`src/rtl/cpu_pkg.sv`:
```
// Shared definitions for cpu_core_param: opcodes, instruction field layout,
// ALU select and controller state encodings.
package cpu_pkg;

  localparam logic [7:0] OP_LOADI = 8'h00;
  localparam logic [7:0] OP_MOV   = 8'h01;
  localparam logic [7:0] OP_ADD   = 8'h02;
  localparam logic [7:0] OP_SUB   = 8'h03;
  localparam logic [7:0] OP_AND   = 8'h04;
  localparam logic [7:0] OP_OR    = 8'h05;
  localparam logic [7:0] OP_J     = 8'h06;
  localparam logic [7:0] OP_BEQ   = 8'h07;
  localparam logic [7:0] OP_MUL   = 8'h08;

  localparam int FIELD_W  = 8;
  localparam int OPC_LSB  = 24;
  localparam int DST_LSB  = 16;
  localparam int SRC1_LSB = 8;
  localparam int SRC2_LSB = 0;

  typedef enum logic [1:0] {ALU_FWD, ALU_ADD, ALU_AND, ALU_OR} alu_sel_e;

  typedef enum logic {ST_IDLE, ST_MUL} state_e;

  function automatic logic [31:0] sext8(input logic [7:0] v);
    return {{24{v[7]}}, v};
  endfunction

endpackage

```
`src/rtl/cpu_core_param_seq_multiplier.sv`:
```
// Shift-add multiplier: one multiplier bit per cycle, DATA_W cycles per product.
// done_o and product_o are combinational so the caller can retire on the final edge.
module seq_multiplier #(
  parameter int DATA_W = 8
) (
  input  logic              CLK,
  input  logic              RESET,
  input  logic              start_i,
  input  logic [DATA_W-1:0] a_i,
  input  logic [DATA_W-1:0] b_i,
  output logic              busy_o,
  output logic              done_o,
  output logic [DATA_W-1:0] product_o
);

  localparam int CNT_W = $clog2(DATA_W + 1);

  logic [DATA_W-1:0] mcand_q, mcand_d, mplier_q, mplier_d, acc_q, acc_d, acc_step;
  logic [CNT_W-1:0]  cnt_q, cnt_d;
  logic              busy_q, busy_d;

  assign acc_step  = acc_q + (mplier_q[0] ? mcand_q : '0);
  assign busy_o    = busy_q;
  assign done_o    = busy_q && (cnt_q == CNT_W'(1));
  assign product_o = acc_step;

  always_comb begin
    mcand_d  = mcand_q;
    mplier_d = mplier_q;
    acc_d    = acc_q;
    cnt_d    = cnt_q;
    busy_d   = busy_q;
    if (busy_q) begin
      acc_d    = acc_step;
      mcand_d  = mcand_q << 1;
      mplier_d = mplier_q >> 1;
      cnt_d    = cnt_q - CNT_W'(1);
      if (cnt_q == CNT_W'(1)) busy_d = 1'b0;
    end else if (start_i) begin
      mcand_d  = a_i;
      mplier_d = b_i;
      acc_d    = '0;
      cnt_d    = CNT_W'(DATA_W);
      busy_d   = 1'b1;
    end
  end

  always_ff @(posedge CLK or posedge RESET) begin
    if (RESET) begin
      mcand_q  <= '0;
      mplier_q <= '0;
      acc_q    <= '0;
      cnt_q    <= '0;
      busy_q   <= 1'b0;
    end else begin
      mcand_q  <= mcand_d;
      mplier_q <= mplier_d;
      acc_q    <= acc_d;
      cnt_q    <= cnt_d;
      busy_q   <= busy_d;
    end
  end

endmodule

```
`src/rtl/cpu_core_param.sv`:
```
// Parametrised single-issue core: inline register file and ALU, j/beq control flow,
// fetch-valid handshake and a multi-cycle MUL that holds the PC while busy.
module cpu_core_param
  import cpu_pkg::*;
#(
  parameter int DATA_W    = 8,
  parameter int REG_COUNT = 8,
  parameter int RIDX_W    = $clog2(REG_COUNT)
) (
  input  logic              CLK,
  input  logic              RESET,
  output logic [31:0]       PC,
  input  logic [31:0]       INSTRUCTION,
  input  logic              INSTR_VALID,
  output logic              BUSY,
  input  logic [RIDX_W-1:0] DBG_ADDR,
  output logic [DATA_W-1:0] DBG_DATA
);

  //  state   | meaning
  //  ST_IDLE | accepting instructions when INSTR_VALID is high
  //  ST_MUL  | multiplier iterating; fetch ignored, PC held
  state_e            state_q, state_d;
  logic [31:0]       pc_q, pc_d, pc_plus4, br_target, imm_ext;
  logic [RIDX_W-1:0] mul_rd_q, mul_rd_d;
  logic [DATA_W-1:0] regs_q [REG_COUNT];

  logic [7:0]        opcode, dst_f, src1_f, src2_f;
  logic [RIDX_W-1:0] rd_idx, rs1_idx, rs2_idx;
  logic [DATA_W-1:0] rs1_val, rs2_val, imm, alu_b, alu_y;
  alu_sel_e          alu_sel;

  logic              rf_we;
  logic [RIDX_W-1:0] rf_waddr;
  logic [DATA_W-1:0] rf_wdata;
  logic              mul_start, mul_busy, mul_done;
  logic [DATA_W-1:0] mul_product;
  logic              unused_bits;

  assign opcode  = INSTRUCTION[OPC_LSB  +: FIELD_W];
  assign dst_f   = INSTRUCTION[DST_LSB  +: FIELD_W];
  assign src1_f  = INSTRUCTION[SRC1_LSB +: FIELD_W];
  assign src2_f  = INSTRUCTION[SRC2_LSB +: FIELD_W];
  assign rd_idx  = dst_f[RIDX_W-1:0];
  assign rs1_idx = src1_f[RIDX_W-1:0];
  assign rs2_idx = src2_f[RIDX_W-1:0];
  assign rs1_val = regs_q[rs1_idx];
  assign rs2_val = regs_q[rs2_idx];

  // Sign-extending to 32 then slicing also covers the truncating case for DATA_W < 8.
  assign imm_ext = sext8(src2_f);
  assign imm     = imm_ext[DATA_W-1:0];

  assign pc_plus4  = pc_q + 32'd4;
  assign br_target = pc_plus4 + (sext8(dst_f) << 2);

  assign PC          = pc_q;
  assign DBG_DATA    = regs_q[DBG_ADDR];
  assign unused_bits = ^{src1_f, imm_ext, mul_busy};

  always_comb begin
    alu_sel = ALU_FWD;
    alu_b   = rs2_val;
    case (opcode)
      OP_LOADI: alu_b = imm;
      OP_ADD:   alu_sel = ALU_ADD;
      OP_SUB: begin
        alu_sel = ALU_ADD;
        alu_b   = ~rs2_val + DATA_W'(1);
      end
      OP_AND:   alu_sel = ALU_AND;
      OP_OR:    alu_sel = ALU_OR;
      default:  ;
    endcase
  end

  always_comb begin
    alu_y = alu_b;
    case (alu_sel)
      ALU_FWD: alu_y = alu_b;
      ALU_ADD: alu_y = rs1_val + alu_b;
      ALU_AND: alu_y = rs1_val & alu_b;
      ALU_OR:  alu_y = rs1_val | alu_b;
    endcase
  end

  seq_multiplier #(.DATA_W(DATA_W)) u_mul (
    .CLK       (CLK),
    .RESET     (RESET),
    .start_i   (mul_start),
    .a_i       (rs1_val),
    .b_i       (rs2_val),
    .busy_o    (mul_busy),
    .done_o    (mul_done),
    .product_o (mul_product)
  );

  always_ff @(posedge CLK or posedge RESET) begin
    if (RESET) begin
      state_q  <= ST_IDLE;
      pc_q     <= '0;
      mul_rd_q <= '0;
    end else begin
      state_q  <= state_d;
      pc_q     <= pc_d;
      mul_rd_q <= mul_rd_d;
    end
  end

  always_comb begin
    state_d = state_q;
    case (state_q)
      ST_IDLE: if (INSTR_VALID && (opcode == OP_MUL)) state_d = ST_MUL;
      ST_MUL:  if (mul_done) state_d = ST_IDLE;
    endcase
  end

  always_comb begin
    pc_d      = pc_q;
    mul_rd_d  = mul_rd_q;
    mul_start = 1'b0;
    rf_we     = 1'b0;
    rf_waddr  = rd_idx;
    rf_wdata  = alu_y;
    BUSY      = (state_q == ST_MUL);
    case (state_q)
      ST_IDLE: begin
        if (INSTR_VALID) begin
          case (opcode)
            OP_LOADI, OP_MOV, OP_ADD, OP_SUB, OP_AND, OP_OR: begin
              rf_we = 1'b1;
              pc_d  = pc_plus4;
            end
            OP_J:   pc_d = br_target;
            OP_BEQ: pc_d = (rs1_val == rs2_val) ? br_target : pc_plus4;
            OP_MUL: begin
              mul_start = 1'b1;
              mul_rd_d  = rd_idx;
            end
            default: pc_d = pc_plus4;
          endcase
        end
      end
      ST_MUL: begin
        if (mul_done) begin
          rf_we    = 1'b1;
          rf_waddr = mul_rd_q;
          rf_wdata = mul_product;
          pc_d     = pc_plus4;
        end
      end
    endcase
  end

  always_ff @(posedge CLK or posedge RESET) begin
    if (RESET) begin
      for (int i = 0; i < REG_COUNT; i++) regs_q[i] <= '0;
    end else if (rf_we) begin
      regs_q[rf_waddr] <= rf_wdata;
    end
  end

endmodule

```
`config.mk`:
```
export PLATFORM = ihp-sg13g2
export DESIGN_NAME = cpu_core_param
export DESIGN_NICKNAME = d
export VERILOG_FILES = /design/src/rtl/cpu_pkg.sv /design/src/rtl/cpu_core_param_seq_multiplier.sv /design/src/rtl/cpu_core_param.sv
export SDC_FILE = /design/constraint.sdc
export NUM_CORES = 1
export LEC_CHECK = 0
export BUFFER_PORTS_ARGS = -buffer_cell sg13g2_buf_2
export CAP_MARGIN = 20
export CORE_MARGIN = 20
export CORE_UTILIZATION = 57
export DETAILED_ROUTE_END_ITERATION = 12
export GPL_TIMING_DRIVEN = 0
export PLACE_DENSITY = 0.78
export SLEW_MARGIN = 20
export SYNTH_ARGS = -nofsm -noshare
export SYNTH_HDL_FRONTEND = slang
export SYNTH_SLANG_ARGS = --single-unit
```
`constraint.sdc`:
```
create_clock -name CLK -period 2.38 [get_ports CLK]
set_input_delay 0.238 -clock CLK [delete_from_list [all_inputs] [get_ports CLK]]
set_output_delay 0.238 -clock CLK [all_outputs]
set_load 0.01 [all_outputs]
```
# Word-level counts from Yosys, hierarchy flattened
# Cells that the tools add are included.
[op_classes] add_sub_neg=6 mul=0 div=0 n_lt_le_gt_ge=5 eq_ne=16 shift=0 mux=46 bitwise=8 n_reduce_logical=10
[op_table] op="2-to-1 mux 8 bit" n=16
[op_table] op="2-to-1 mux 32 bit" n=3
[op_table] op="case mux 32 bit (3 select lines)" n=1
[op_table] op="binary-select mux 8 bit (select 3 bit)" n=3
[op_table] op="bitwise mux 64 bit" n=1
[op_table] op="case mux 32 bit (2 select lines)" n=1
[op_table] op="adder 32 x 3 -> 32 bit, second input constant" n=1
[op_table] op="adder 32 bit" n=1
[op_table] op="== test 8 x 3 -> 1 bit, second input constant" n=4
[op_table] op="case mux 8 bit (4 select lines)" n=1
[op_table] op="demux 8 bit (select 3 bit)" n=1
[op_table] op="adder 8 bit" n=2
[op_table] op="== test 8 x 2 -> 1 bit, second input constant" n=2
[op_table] op="greater-or-equal comparator 4 bit, second input constant" n=4
[op_table] op="NOT 3 -> 4 bit" n=4
[op_table] op="case mux 8 bit (2 select lines)" n=1
[op_table] op="2-to-1 mux 1 bit" n=11
[op_table] op="adder 8 x 1 -> 8 bit, second input constant" n=1
[op_table] op="bitwise AND 8 bit" n=1
[op_table] op="== test 8 x 1 -> 1 bit, second input constant" n=1
[op_table] op="== test 8 x 4 -> 1 bit, second input constant" n=1
[op_table] op="== test 8 bit" n=1
[op_table] op="logical NOT 8 bit" n=1
[op_table] op="2-to-1 mux 4 bit" n=2
[op_table] op="other kinds (19)" n=26
[totals] ff_bits=129 latchBits=0 mem_bits_rw=0 romBits=0 inputBits=38 out_inout_bits=41 elab_cells=107 n_memories=0

# Logic depth before layout (Yosys ltp)
# Gate-level depths: netlist of the first run.
[depth] word_depth=12 mapped_depth=19 mapped_depth_nobuf=12

# Cells and area by module
# From an unflattened synthesis of the first run, not the netlist that was laid out.
[hier_totals] cells_unflattened=1299 area_unflattened_um2=19418.9
[by_module_without_submodules] module="cpu_core_param" instances=1 cells_per_inst=1065 area_each_um2=16084.1
[by_module_without_submodules] module="seq_multiplier" instances=1 cells_per_inst=234 area_each_um2=3334.8

# Least setup slack after synthesis of the first run
# OpenSTA, ideal clock, no wires.
[synth_timing] path_kind="input -> register" start="input INSTRUCTION[8]" end="register pc_q[27] (netlist: PC[27])" setup_ns=0.124 arrival_time_ns=2.219 required_ns=2.256 slack_ns=0.038 path_stages=17 path_cell_list="buf_4 buf_4 mux4_1 mux2_1 buf_2 xor2_1 nor4_1 nand2_1 nand2_1 buf_4 inv_1 nor2_1 buf_4 nand3_1 o21ai_1 mux2_1 xnor2_1"
[synth_via] elab_chain_len=9
[synth_lines] element="start, declared" line_no="cpu_core_param.sv:13" text="input logic [31:0] INSTRUCTION,"
[synth_lines] element="NOT 3 -> 4 bit (implied by the code)" line_no="cpu_core_param.sv:47" text="assign rs1_val = regs_q[rs1_idx];"
[synth_lines] element="binary-select mux 8 bit (select 3 bit)" line_no="cpu_core_param.sv:47"
[synth_lines] element="2-to-1 mux 8 bit (implied by the code) (2 in series)" line_no="cpu_core_param.sv:47"
[synth_lines] element="== test 8 bit" line_no="cpu_core_param.sv:135" text="OP_BEQ: pc_d = (rs1_val == rs2_val) ? br_target : pc_plus4;"
[synth_lines] element="2-to-1 mux 32 bit" line_no="cpu_core_param.sv:135"
[synth_lines] element="case mux 32 bit (3 select lines)" line_no="cpu_core_param.sv:129" text="case (opcode)"
[synth_lines] element="2-to-1 mux 32 bit" line_no="cpu_core_param.sv:128" text="if (INSTR_VALID) begin"
[synth_lines] element="case mux 32 bit (2 select lines)" line_no="cpu_core_param.sv:126" text="case (state_q)"
[synth_lines] element="end signal, assigned" line_no="cpu_core_param.sv:105" text="pc_q <= pc_d;"
[synth_lines] element="end, declared" line_no="cpu_core_param.sv:24" text="logic [31:0] pc_q, pc_d, pc_plus4, br_target, imm_ext;"
# No other way between the ends. The select of a mux whose other input is x is not followed.
# A chain may end at the register's enable or synchronous reset.

# Final worst setup path of the first run
[layout_timing] start="register pc_q[4] (netlist: PC[4])" end="register pc_q[26] (netlist: PC[26])"
[layout_via] elab_chain_len=6
[layout_lines] element="adder 32 x 3 -> 32 bit (*)" line_no="cpu_core_param.sv:54" text="assign pc_plus4 = pc_q + 32'd4;"
[layout_lines] element="adder 32 bit" line_no="cpu_core_param.sv:55" text="assign br_target = pc_plus4 + (sext8(dst_f) << 2);"
[layout_lines] element="2-to-1 mux 32 bit" line_no="cpu_core_param.sv:135"
[layout_lines] element="case mux 32 bit (3 select lines)" line_no="cpu_core_param.sv:129"
[layout_lines] element="2-to-1 mux 32 bit" line_no="cpu_core_param.sv:128"
[layout_lines] element="case mux 32 bit (2 select lines) (*)" line_no="cpu_core_param.sv:126"
# Mark *: on every way between the ends. The rest lies on a longest branch, timed or not. The select of a mux whose other input is x is not followed.

==> flow_summary_export.csv, run 1 <==
group,metric,value,unit
setup_path,critPathMaxFanout,7,
synthesis,syn_area,19780,um2
clock_network,cts_tree,"built",
placement,dp_hpwl,37.65,mm
clock_network,cts_root_buffer,"buf_8",
floorplan,die_x,226.3,um
grt,grt_max_degree,17,
synthesis,post_synth_main_area_contributors,"dfrbpq_1 31%, mux2_1 9.2%, mux4_1 8.9%, o21ai_1 5.3%, nand2_1 5.1%",
floorplan,die_h,226.3,um
clock_network,cts.hold.buffers_added,0,
sta,final.min_clock_period,2531,ps
sta,rsz0062_at_grt,"true",
synthesis,yosys_warnings,1,
floorplan,dieArea,51210,um2
setup_path,critical_path_class,"flop to flop",
floorplan,row_count,48,
route,drtIter0Drc,1210,
min_path,hp-class,"input port to flop",
grt,grtUsagemetal4,1.328,%
pwr,ir_drop,10.99,mV
grt,antenna_found_initial,0,
synthesis,avgSynthCellArea,15.03,um2
grt,overflow,0,
placement,numPortBuffers,56,
sta,fin_ws,-151.1,ps
grt,grtUsagemetal3,20.03,%
floorplan,ios,79,
floorplan,taps,0,
route,ant_nets,0,
clock_network,clkSinkCount,127,
setup_path,worstPathRequired,2630,ps
sta,fmax,0.3951,GHz
sta,hold_viol,0,
setup_path,crit_arrival,2780,ps
grt,grt_pass1_vias,10990,
route,wl_per_cell,33.74,um
sta,period_share,106.3,%
route,vias,12010,
clock_network,htree_num_levels,5,
sta,relSlewSlack,69.88,%
grt,grt_usage,13.36,%
cells_and_area,final_nets,1672,
synthesis,ys.flop_type,"dfrbpq_1",
synthesis,synth_top_cell_by_area,"dfrbpq_1",
synthesis,netlist.area_leader.share,31.45,%
synthesis,syn_inst,1316,
setup_path,slowest_stage,"dfrbpq_2",
sta,tightest_slew,755.1,ps
sta,final_max_slew_viol_count,0,
floorplan,start_util,58.70,%
sta,finalSetupViolCount,13,
setup_path,start_kind,"flop",
synthesis,ys_seq_area_share,31.45,%
route,drc,0,
setup_path,crit_chain,"buf_8 > and4_2 > buf_8 > buf_8 > nand4_1 > buf_4 > nor4_2 > and2_1 > buf_8 > nand3_1 > buf_1 > buf_1 > buf_1 > buf_1 > buf_1 > buf_1 > buf_1 > buf_1 > buf_1 > buf_2 > a21oi_2 > a21oi_1 > nand2b_1",
setup_path,crit_top_cell,"buf_1",
route,vias_per_cell,7.353,
synthesis,synth-seq-cells,127,
pwr,p_leak,783.8,nW
pwr,pwr_density_cell,256.9,nW/um2
cells_and_area,final_cells,1633,
setup_path,cpPeakStageDelay,190,ps
grt,grt.metal2_usage,33.68,%
floorplan,coreArea,33700,um2
synthesis,ys_types,39,
placement,dp_slack,-1845,ps
sta,drv_fanout,1,
route,drt-total-wl,55.10,mm
route,first_pass_iters,5,
clock_network,clockBufferDepth,3,
run,drv_cap,0,
cells_and_area,layout-drive-gt1-share,19.90,%
placement,place.gp.congestion,0.5001,
setup_path,end_kind,"flop",
cells_and_area,area_growth,22.76,%
grt,busiest_layer,"Metal2",
outcome,failed_checks,"fanout limit, setup timing",
outcome,outcome,"finished with violations",
cells_and_area,finish.utilization,72.06,%
sta,finClkSkew,14.05,ps
clock_network,numCtsBuffers,49,
clock_network,clk_pin_slew,30,ps
placement,place_inst,1459,
cells_and_area,num_antenna_cells,0,
grt,grt_pass1_wl,79.42,mm
clock_network,clock_latency,380,ps
-- logic make-up (layout without fill, tap and decap cells) --
logic type / count (synthesis) / in the layout / synth area share, %
AO/OA/AOI/OAI: 276 / 276 / 14.14
XOR/XNOR: 75 / 75 / 5.503
buffers and inverters: 178 / 494 / 7.603
flip-flops: 127 / 127 / 31.45
multiplexers: 147 / 147 / 18.13
other: 1 / 2 / 0.03669
AND/OR/NAND/NOR: 512 / 512 / 23.14
-- layer usage --
layer   part of all wire (%)  wire length (um)
Metal5                  0.25               138
Metal4                    12              6637
Metal3                    41             22590
Metal2                    47             25740
-- worst max-delay path: cells and delay by family, from the launching register on --
family	cells	cell delay [ps]
and+or+nand+nor	6	910
buffers and inverters	15	1190
AOI/OAI and AO/OA	2	140
DFF	1	190
-- cell usage after synthesis, types with 23 or more instances --
cell,n
a21o_1,24
a21oi_1,80
a22oi_1,27
and2_1,34
buf_1,85
buf_2,33
dfrbpq_1,127
inv_1,43
mux2_1,100
mux4_1,46
nand2_1,139
nand3_1,45
nor2_1,113
nor2b_1,23
nor3_1,35
nor4_1,23
o21ai_1,116
xnor2_1,54
-- path summary, 6_finish.rpt --
kind                                          startpoint                       endpoint  slack, ps  cells past startpoint
max                                    PC[4]$_DFFE_PP0P_             PC[26]$_DFFE_PP0P_       -150                     23
min                                      INSTRUCTION[16]        mul_rd_q[0]$_DFFE_PP0P_        150                      2
max reg2reg                            PC[4]$_DFFE_PP0P_             PC[26]$_DFFE_PP0P_       -150                     23
min reg2reg                u_mul.mplier_q[3]$_DFFE_PP0P_  u_mul.mplier_q[2]$_DFFE_PP0P_        300                      2
max in group asynchronous                          RESET         regs_q[20]$_DFFE_PP0P_       1250                      6
min in group asynchronous                          RESET  u_mul.mplier_q[4]$_DFFE_PP0P_        330                      3
-- final cells by class --
cell class	instances	area, um2
flip-flops and latches	127	6272
tie cells	2	14.52
repair buffers	282	2664
inverters	43	237.7
clock buffers	49	1504
plain buffers	119	1259
multi-input cells	1010	12330
fillers	1461	9417
clock inverters	1	5.443
-- where the power goes --
part           switching (mW)  total, mW  internal (mW)
Sequential             0.0230       2.89           2.87
Clock                   0.877       2.87           1.99
Combinational           0.237      0.480          0.243
Total                    1.14       6.24           5.10
-- placed cells by master (no fill, tap or decap), drive strengths merged, types with 18 or more instances in the layout --
cell type,count
dfrbpq,127
mux4,46
a21o,24
inv,44
nand3,45
a221oi,18
nor4,34
nor2b,24
a21oi,91
nor3,39
xor2,21
and2,34
xnor2,54
mux2,101
a22oi,27
nand2b,20
nand2,139
buf,450
nor2,115
o21ai,116
-- state kept, by name (all words and copies together) (netlist names), 3 cells and up --
name / count
mul_rd_q: 3
PC: 30
u_mul.cnt_q: 4
regs_q: 64
u_mul.mcand_q: 8
u_mul.mplier_q: 8
u_mul.acc_q: 8
-- through the flow --
stage	TNS (ps)	power, mW	area (um2)	hold slack, ps
global route	-4874	6.367	24290	134.3
detailed placement	-86900	3.328	20930	279.0
finish	-886.9	6.239	24290	147.0
CTS	0	6.169	23200	115.7
global placement	-20840	3.307	20300	278.0
floorplan	0	3.221	19790	260.6
-- repair_timing --
item / in CTS / in global routing
setup buffers: 49 / 96
pin swaps: 29 / 78
setup endpoints to repair: 89 / 82
resized for setup: 81 / 101
Power figures use the tool's default switching activity.
==> run 2, diff against run 1 <==
--- a/config.mk
+++ b/config.mk
@@ -8,10 +8,10 @@
 export BUFFER_PORTS_ARGS = -buffer_cell sg13g2_buf_2
 export CAP_MARGIN = 20
 export CORE_MARGIN = 20
-export CORE_UTILIZATION = 57
+export CORE_UTILIZATION = 55
 export DETAILED_ROUTE_END_ITERATION = 12
 export GPL_TIMING_DRIVEN = 0
-export PLACE_DENSITY = 0.78
+export PLACE_DENSITY = 0.75
 export SLEW_MARGIN = 20
 export SYNTH_ARGS = -nofsm -noshare
 export SYNTH_HDL_FRONTEND = slang
==> run 2 against run 1 <==
The flow still finishes with violations (fanout limit, setup timing). Combinational power fell by 3%. Clock power hardly changed. Via count shrank 3.1%. Clock-buffer cell count did not move. Flip-flop and latch count is the same. Largest cell class unchanged.
==> flow_summary_export.csv, run 2 (same netlist as run 1, synthesis figures left out) <==
group,metric,value,unit
sta,finalSetupTns,-97.03,ps
setup_path,worstPathRequired,2640,ps
floorplan,taps,0,
grt,antenna_found_initial,0,
sta,fmax,0.4101,GHz
sta,tightest_slew,771.8,ps
pwr,power_frac_seq,46.3,%
setup_path,crit_top_cell,"buf_1",
cells_and_area,area_growth,21.10,%
route,ant_nets,0,
grt,grt_pass1_vias,10740,
outcome,failed_checks,"fanout limit, setup timing",
floorplan,ios,79,
setup_path,cpLargestDelayFamily,"buffers and inverters",
setup_path,crit_chain,"buf_2 > buf_8 > nand2_2 > or4_1 > nor4_2 > and2_2 > nand3_1 > buf_1 > buf_1 > buf_1 > buf_1 > buf_1 > buf_1 > buf_1 > buf_2 > buf_1 > buf_1 > buf_1 > buf_1 > a21oi_2 > a21oi_1 > nand2b_1",
cells_and_area,multi_input_area,12280,um2
outcome,outcome,"finished with violations",
cells_and_area,finish.utilization,68.40,%
clock_network,clk_pin_slew,30,ps
sta,rsz0062_at_grt,"true",
route,wl_per_cell,32.57,um
pwr,p_comb_share,7.5,%
route,first_pass_iters,5,
setup_path,cp_num_buf_inv,14,
route,wl_metal3,22.77,mm
pwr,p_switching,1.137,mW
cells_and_area,fin_area,23960,um2
grt,grt_max_degree,17,
cells_and_area,layout-drive-gt1-share,18.54,%
cells_and_area,regArea,6249,um2
clock_network,cts_tree,"built",
placement,dp_hpwl,37.61,mm
placement,postPlaceCellArea,20930,um2
sta,drv_fanout,1,
pwr,swShare,18.24,%
route,drtIter0Drc,1019,
sta,final_max_slew_viol_count,0,
floorplan,die_h,229.7,um
sta,timing.hold.ws,141.7,ps
setup_path,start_kind,"flop",
setup_path,worst-r2r-setup-slack,-60,ps
floorplan,die_x,229.7,um
cells_and_area,largest_register_ffs,64,
setup_path,end_kind,"flop",
grt,grt_usage,12.76,%
setup_path,critPathMaxFanout,8,
route,vias,11640,
route,drt-total-wl,52.35,mm
placement,numPortBuffers,56,
grt,grt_pass1_wl,76.95,mm
clock_network,numCtsBuffers,49,
route,vias_per_cell,7.242,
sta,hold_viol,0,
clock_network,cts_root_buffer,"buf_8",
sta,fin_ws,-58.63,ps
pwr,p_int,5.095,mW
setup_path,slowest_stage,"or4_1",
cells_and_area,final_common_cell,"buf_1",
route,drc,0,
placement,place.gp.congestion,0.5048,
min_path,hp-class,"input port to flop",
pwr,clock_power_share,46.2,%
cells_and_area,n_fill_cell,1636,
cells_and_area,num_antenna_cells,0,
pwr,ir_drop,12.36,mV
clock_network,htree_num_levels,5,
cells_and_area,final_nets,1646,
floorplan,start_util,56.48,%
sta,finalSetupViolCount,3,
sta,final.min_clock_period,2439,ps
clock_network,clockBufferDepth,3,
sta,finClkSkew,13.85,ps
pwr,power,6.233,mW
floorplan,coreArea,35030,um2
sta,period_share,102.5,%
setup_path,critical_path_class,"flop to flop",
route,metal2Wirelength,24.64,mm
route,metal4_length,4.858,mm
run,drv_cap,0,
setup_path,cpPeakStageDelay,250,ps
clock_network,cts.hold.buffers_added,0,
setup_path,crit_arrival,2700,ps
grt,overflow,0,
clock_network,clkSinkCount,127,
sta,relSlewSlack,69.22,%
cells_and_area,layout_common_cells,"224 x buf_1, 130 x nand2_1, 116 x o21ai_1, 112 x dfrbpq_1, 106 x nor2_1",
clock_network,clock_latency,380,ps
pwr,pwr_density_cell,260.1,nW/um2
pwr,p_leak,869.4,nW
floorplan,dieArea,52740,um2
cells_and_area,top_register,"regs_q",
floorplan,row_count,49,
-- run 2: changes by cell type in the layout (fill, tap and decap cells not counted), sizes merged --
cell  delta
buf     -26
-- run 2: power by group through the flow --
stage | combinational [mW] | clock [mW] | sequential [mW]
after floorplan | 0.315 | 0 | 2.91
after global placement | 0.391 | 0 | 2.91
after detailed placement | 0.421 | 0 | 2.91
after CTS | 0.434 | 2.87 | 2.89
after global routing | 0.494 | 3.00 | 2.89
final | 0.467 | 2.88 | 2.89
-- run 2: area by class of cell --
cell class                      count  area share [%]
Timing Repair Buffer              258           10.14
Inverter                           43          0.9996
Multi-Input combinational cell   1010           51.25
Buffer                            117           5.172
Tie cell                            2         0.06058
Clock buffer                       49           6.278
Clock inverter                      1         0.02272
Sequential cell                   127           26.08
-- run 2: worst paths after layout --
path	from	endpoint	depth (start not counted)
min reg2reg	u_mul.mcand_q[3]$_DFFE_PP0P_	u_mul.mcand_q[4]$_DFFE_PP0P_	2
min	INSTRUCTION[16]	mul_rd_q[0]$_DFFE_PP0P_	2
min in group asynchronous	RESET	PC[9]$_DFFE_PP0P_	3
max in group asynchronous	RESET	PC[10]$_DFFE_PP0P_	5
max	PC[13]$_DFFE_PP0P_	PC[26]$_DFFE_PP0P_	22
max reg2reg	PC[13]$_DFFE_PP0P_	PC[26]$_DFFE_PP0P_	22
-- run 2: metal layers --
metal,GRT usage [%],share of wire [%],up-vias
Metal1,-,-,5387
Metal2,31.33,47,5470
Metal3,20.18,43,764
Metal4,0.7529,9.3,17
Metal5,0,0.16,-
-- run 2: worst reg2reg max path: cells and delay by family, from the launching register on --
kind,cells,stage delay [ps]
AOI/OAI and AO/OA,2,130
DFF,1,200
and+or+nand+nor,6,910
buffers and inverters,14,1070
-- run 2: what timing repair did --
action / in CTS / in global routing
endpoints found under the setup margin: 88 / 79
pin swaps: 33 / 58
setup buffers: 43 / 74
endpoints found under the hold margin: 0 / 0
cloned: 0 / 0
gates resized for setup: 76 / 86
-- run 2: metrics by stage --
stage | worst slack (ps) | cells
global route | -175.8 | 1607
global placement | -576.4 | 1373
detailed placement | -1978 | 1460
CTS | 1.060 | 1546
floorplan | 37.79 | 1317
finish | -58.63 | 1607
==> run 3, diff against run 2 <==
--- a/config.mk
+++ b/config.mk
@@ -15,4 +15,5 @@
 export SLEW_MARGIN = 20
 export SYNTH_ARGS = -nofsm -noshare
 export SYNTH_HDL_FRONTEND = slang
+export SYNTH_HIERARCHICAL = 1
 export SYNTH_SLANG_ARGS = --single-unit
==> run 3 against run 2 <==
The run still ends with fanout limit, setup timing unresolved. Final cell count shrank 2.4%. Worst hold slack worse by 62 ps. Critical endpoint is now regs_q[47]$_DFFE_PP0P_. Register-to-register slack got worse by 80 ps. Sequential share of layout area up 0.66 points.
==> flow_summary_export.csv, run 3 <==
group,metric,value,unit
outcome,outcome,"finished with violations",
outcome,failed_checks,"fanout limit, setup timing",
clock_network,cts_tree,"built",
floorplan,start_util,55.86,%
synthesis,syn_inst,1299,
grt,grtUsagemetal4,0.8078,%
cells_and_area,num_antenna_cells,0,
clock_network,clk_pin_slew,30,ps
grt,grt.metal2_usage,29.95,%
synthesis,synth_commonest_cells,"127 x dfrbpq_1, 115 x nor2_1, 115 x o21ai_1",
grt,overflow,0,
sta,final_max_slew_viol_count,0,
floorplan,coreArea,34760,um2
cells_and_area,layout-drive-gt1-share,17.53,%
sta,final.min_clock_period,2514,ps
synthesis,yosysMostFrequentCell,"dfrbpq_1",
sta,finalSetupViolCount,24,
run,drv_cap,0,
floorplan,dieArea,51940,um2
sta,rsz0062_at_grt,"true",
cells_and_area,layout_common_cells,"217 x buf_1, 115 x o21ai_1, 111 x nor2_1, 107 x dfrbpq_1, 105 x buf_2",
setup_path,worstPathRequired,2630,ps
sta,period_share,105.6,%
placement,dp_hpwl,35.39,mm
sta,finalSetupTns,-1499,ps
synthesis,ys_seq_area_share,32.04,%
pwr,power,6.261,mW
route,first_pass_iters,5,
sta,tightest_slew,475.7,ps
synthesis,ys_types,36,
route,metal4_length,3.927,mm
synthesis,avgSynthCellArea,14.95,um2
cells_and_area,top_register,"regs_q",
placement,place.gp.congestion,0.5178,
setup_path,critPathMaxFanout,8,
route,drc,0,
clock_network,numCtsBuffers,49,
route,drtIter0Drc,931,
clock_network,clock_latency,380,ps
sta,fmax,0.3978,GHz
grt,antenna_found_initial,0,
grt,grt_usage,12.18,%
pwr,p_leak,873.4,nW
floorplan,die_x,227.9,um
route,metal2Wirelength,23.33,mm
cells_and_area,final_common_cell,"buf_1",
clock_network,cts.hold.buffers_added,0,
synthesis,synth_top_cell_by_area,"dfrbpq_1",
sta,relSlewSlack,81.03,%
synthesis,syn_area,19420,um2
synthesis,post_synth_main_area_contributors,"dfrbpq_1 32%, mux4_1 9.4%, mux2_1 7.3%, o21ai_1 5.4%, xnor2_1 4.6%",
setup_path,end_kind,"flop",
route,ant_nets,0,
route,vias,11130,
grt,busiest_layer,"Metal2",
route,drt-total-wl,48.47,mm
clock_network,clkSinkCount,127,
grt,grt_pass1_vias,10690,
sta,drv_fanout,1,
sta,finClkSkew,8.968,ps
clock_network,clockBufferDepth,3,
cells_and_area,final_nets,1608,
grt,grt_pass1_wl,73.63,mm
pwr,ir_drop,16.01,mV
floorplan,die_h,227.9,um
setup_path,crit_arrival,2760,ps
placement,numPortBuffers,55,
cells_and_area,largest_register_ffs,64,
synthesis,synth-seq-cells,127,
route,wl_per_cell,30.89,um
clock_network,htree_num_levels,5,
sta,fin_ws,-133.9,ps
cells_and_area,area_growth,20.50,%
grt,grt_max_degree,17,
sta,hold_viol,0,
synthesis,yosys_warnings,4,
clock_network,cts_root_buffer,"buf_8",
floorplan,taps,0,
route,wl_metal3,21.19,mm
synthesis,netlist.area_leader.share,32.04,%
grt,grtUsagemetal3,19.22,%
floorplan,ios,79,
floorplan,row_count,49,
pwr,pwr_density_cell,267.6,nW/um2
synthesis,ys.flop_type,"dfrbpq_1",
route,vias_per_cell,7.096,
setup_path,start_kind,"flop",
min_path,hp-class,"input port to flop",
setup_path,critical_path_class,"flop to flop",
==> run 3: cell families (layout without fill, tap and decap cells) <==
kind of cell / count (synthesis) / in the layout / synth area share (%)
xor+xnor: 86 / 86 / 6.428
buf+inv: 188 / 457 / 7.493
simple gates: 497 / 497 / 22.93
mux: 127 / 127 / 16.81
other cells: 1 / 2 / 0.03737
compound gates: 273 / 273 / 14.26
flops: 127 / 127 / 32.04
==> run 3: timing repair <==
item	in CTS	in global routing
setup buffers	56	43
gates resized for setup	97	71
pin swaps	33	45
setup endpoints to repair	90	83
==> run 3: worst paths after layout <==
path	slack (ps)	depth (start not counted)	end	startpoint
max	-130	16	regs_q[47]$_DFFE_PP0P_	regs_q[42]$_DFFE_PP0P_
min	80	3	mul_rd_q[0]$_DFFE_PP0P_	INSTRUCTION[16]
max reg2reg	-130	16	regs_q[47]$_DFFE_PP0P_	regs_q[42]$_DFFE_PP0P_
min reg2reg	280	2	u_mul/mplier_q[5]$_DFFE_PP0P_	u_mul/mplier_q[6]$_DFFE_PP0P_
max in group asynchronous	1140	6	regs_q[57]$_DFFE_PP0P_	RESET
min in group asynchronous	250	3	u_mul/acc_q[3]$_DFFE_PP0P_	RESET
==> run 3: worst max-delay path, stage by stage, from the launching register on <==
cell      delay (ps)
dfrbpq_1         200
mux4_1           220
mux2_2           190
nor3_2           120
xnor2_1          160
a221oi_1         110
buf_2            110
a221oi_1         140
buf_2            120
o21ai_1          120
buf_8            120
buf_8             70
o21ai_1           60
nand3_1          110
a221oi_1         240
buf_4            210
o21ai_1           80
==> run 3: stage by stage <==
stage	instances	util [%]	setup WS, ps	hold slack, ps	area, um2
after global routing	1569	67.32	-217.5	73.75	23400
after floorplan	1300	-	-21.52	262.6	19480
after detailed placement	1446	59.37	-1035	273.3	20640
after global placement	1355	57.47	-612.7	269.3	19980
final	1569	67.32	-133.9	80.08	23400
after CTS	1539	65.67	-22.00	78.98	22830
==> run 3: area by class of cell <==
class                           instances  area [um2]
Buffer                                134        1276
Clock buffer                           49        1504
Clock inverter                          1       5.443
Fill cell                            1673       11360
Inverter                               40       219.5
Multi-Input combinational cell        983       11960
Sequential cell                       127        6258
Tie cell                                2       14.52
Timing Repair Buffer                  233        2161
==> run 3: power by group <==
group	internal, mW	switching [mW]	total (mW)
registers	2.87	0.0227	2.90
logic	0.236	0.260	0.496
clock network	1.99	0.876	2.87
total	5.10	1.16	6.26
==> run 3: routing by layer <==
layer	part of all wire, %	vias to the layer above
Metal5	0.033	-
Metal4	8.1	4
Metal3	44	612
Metal2	48	5239
Metal1	-	5279
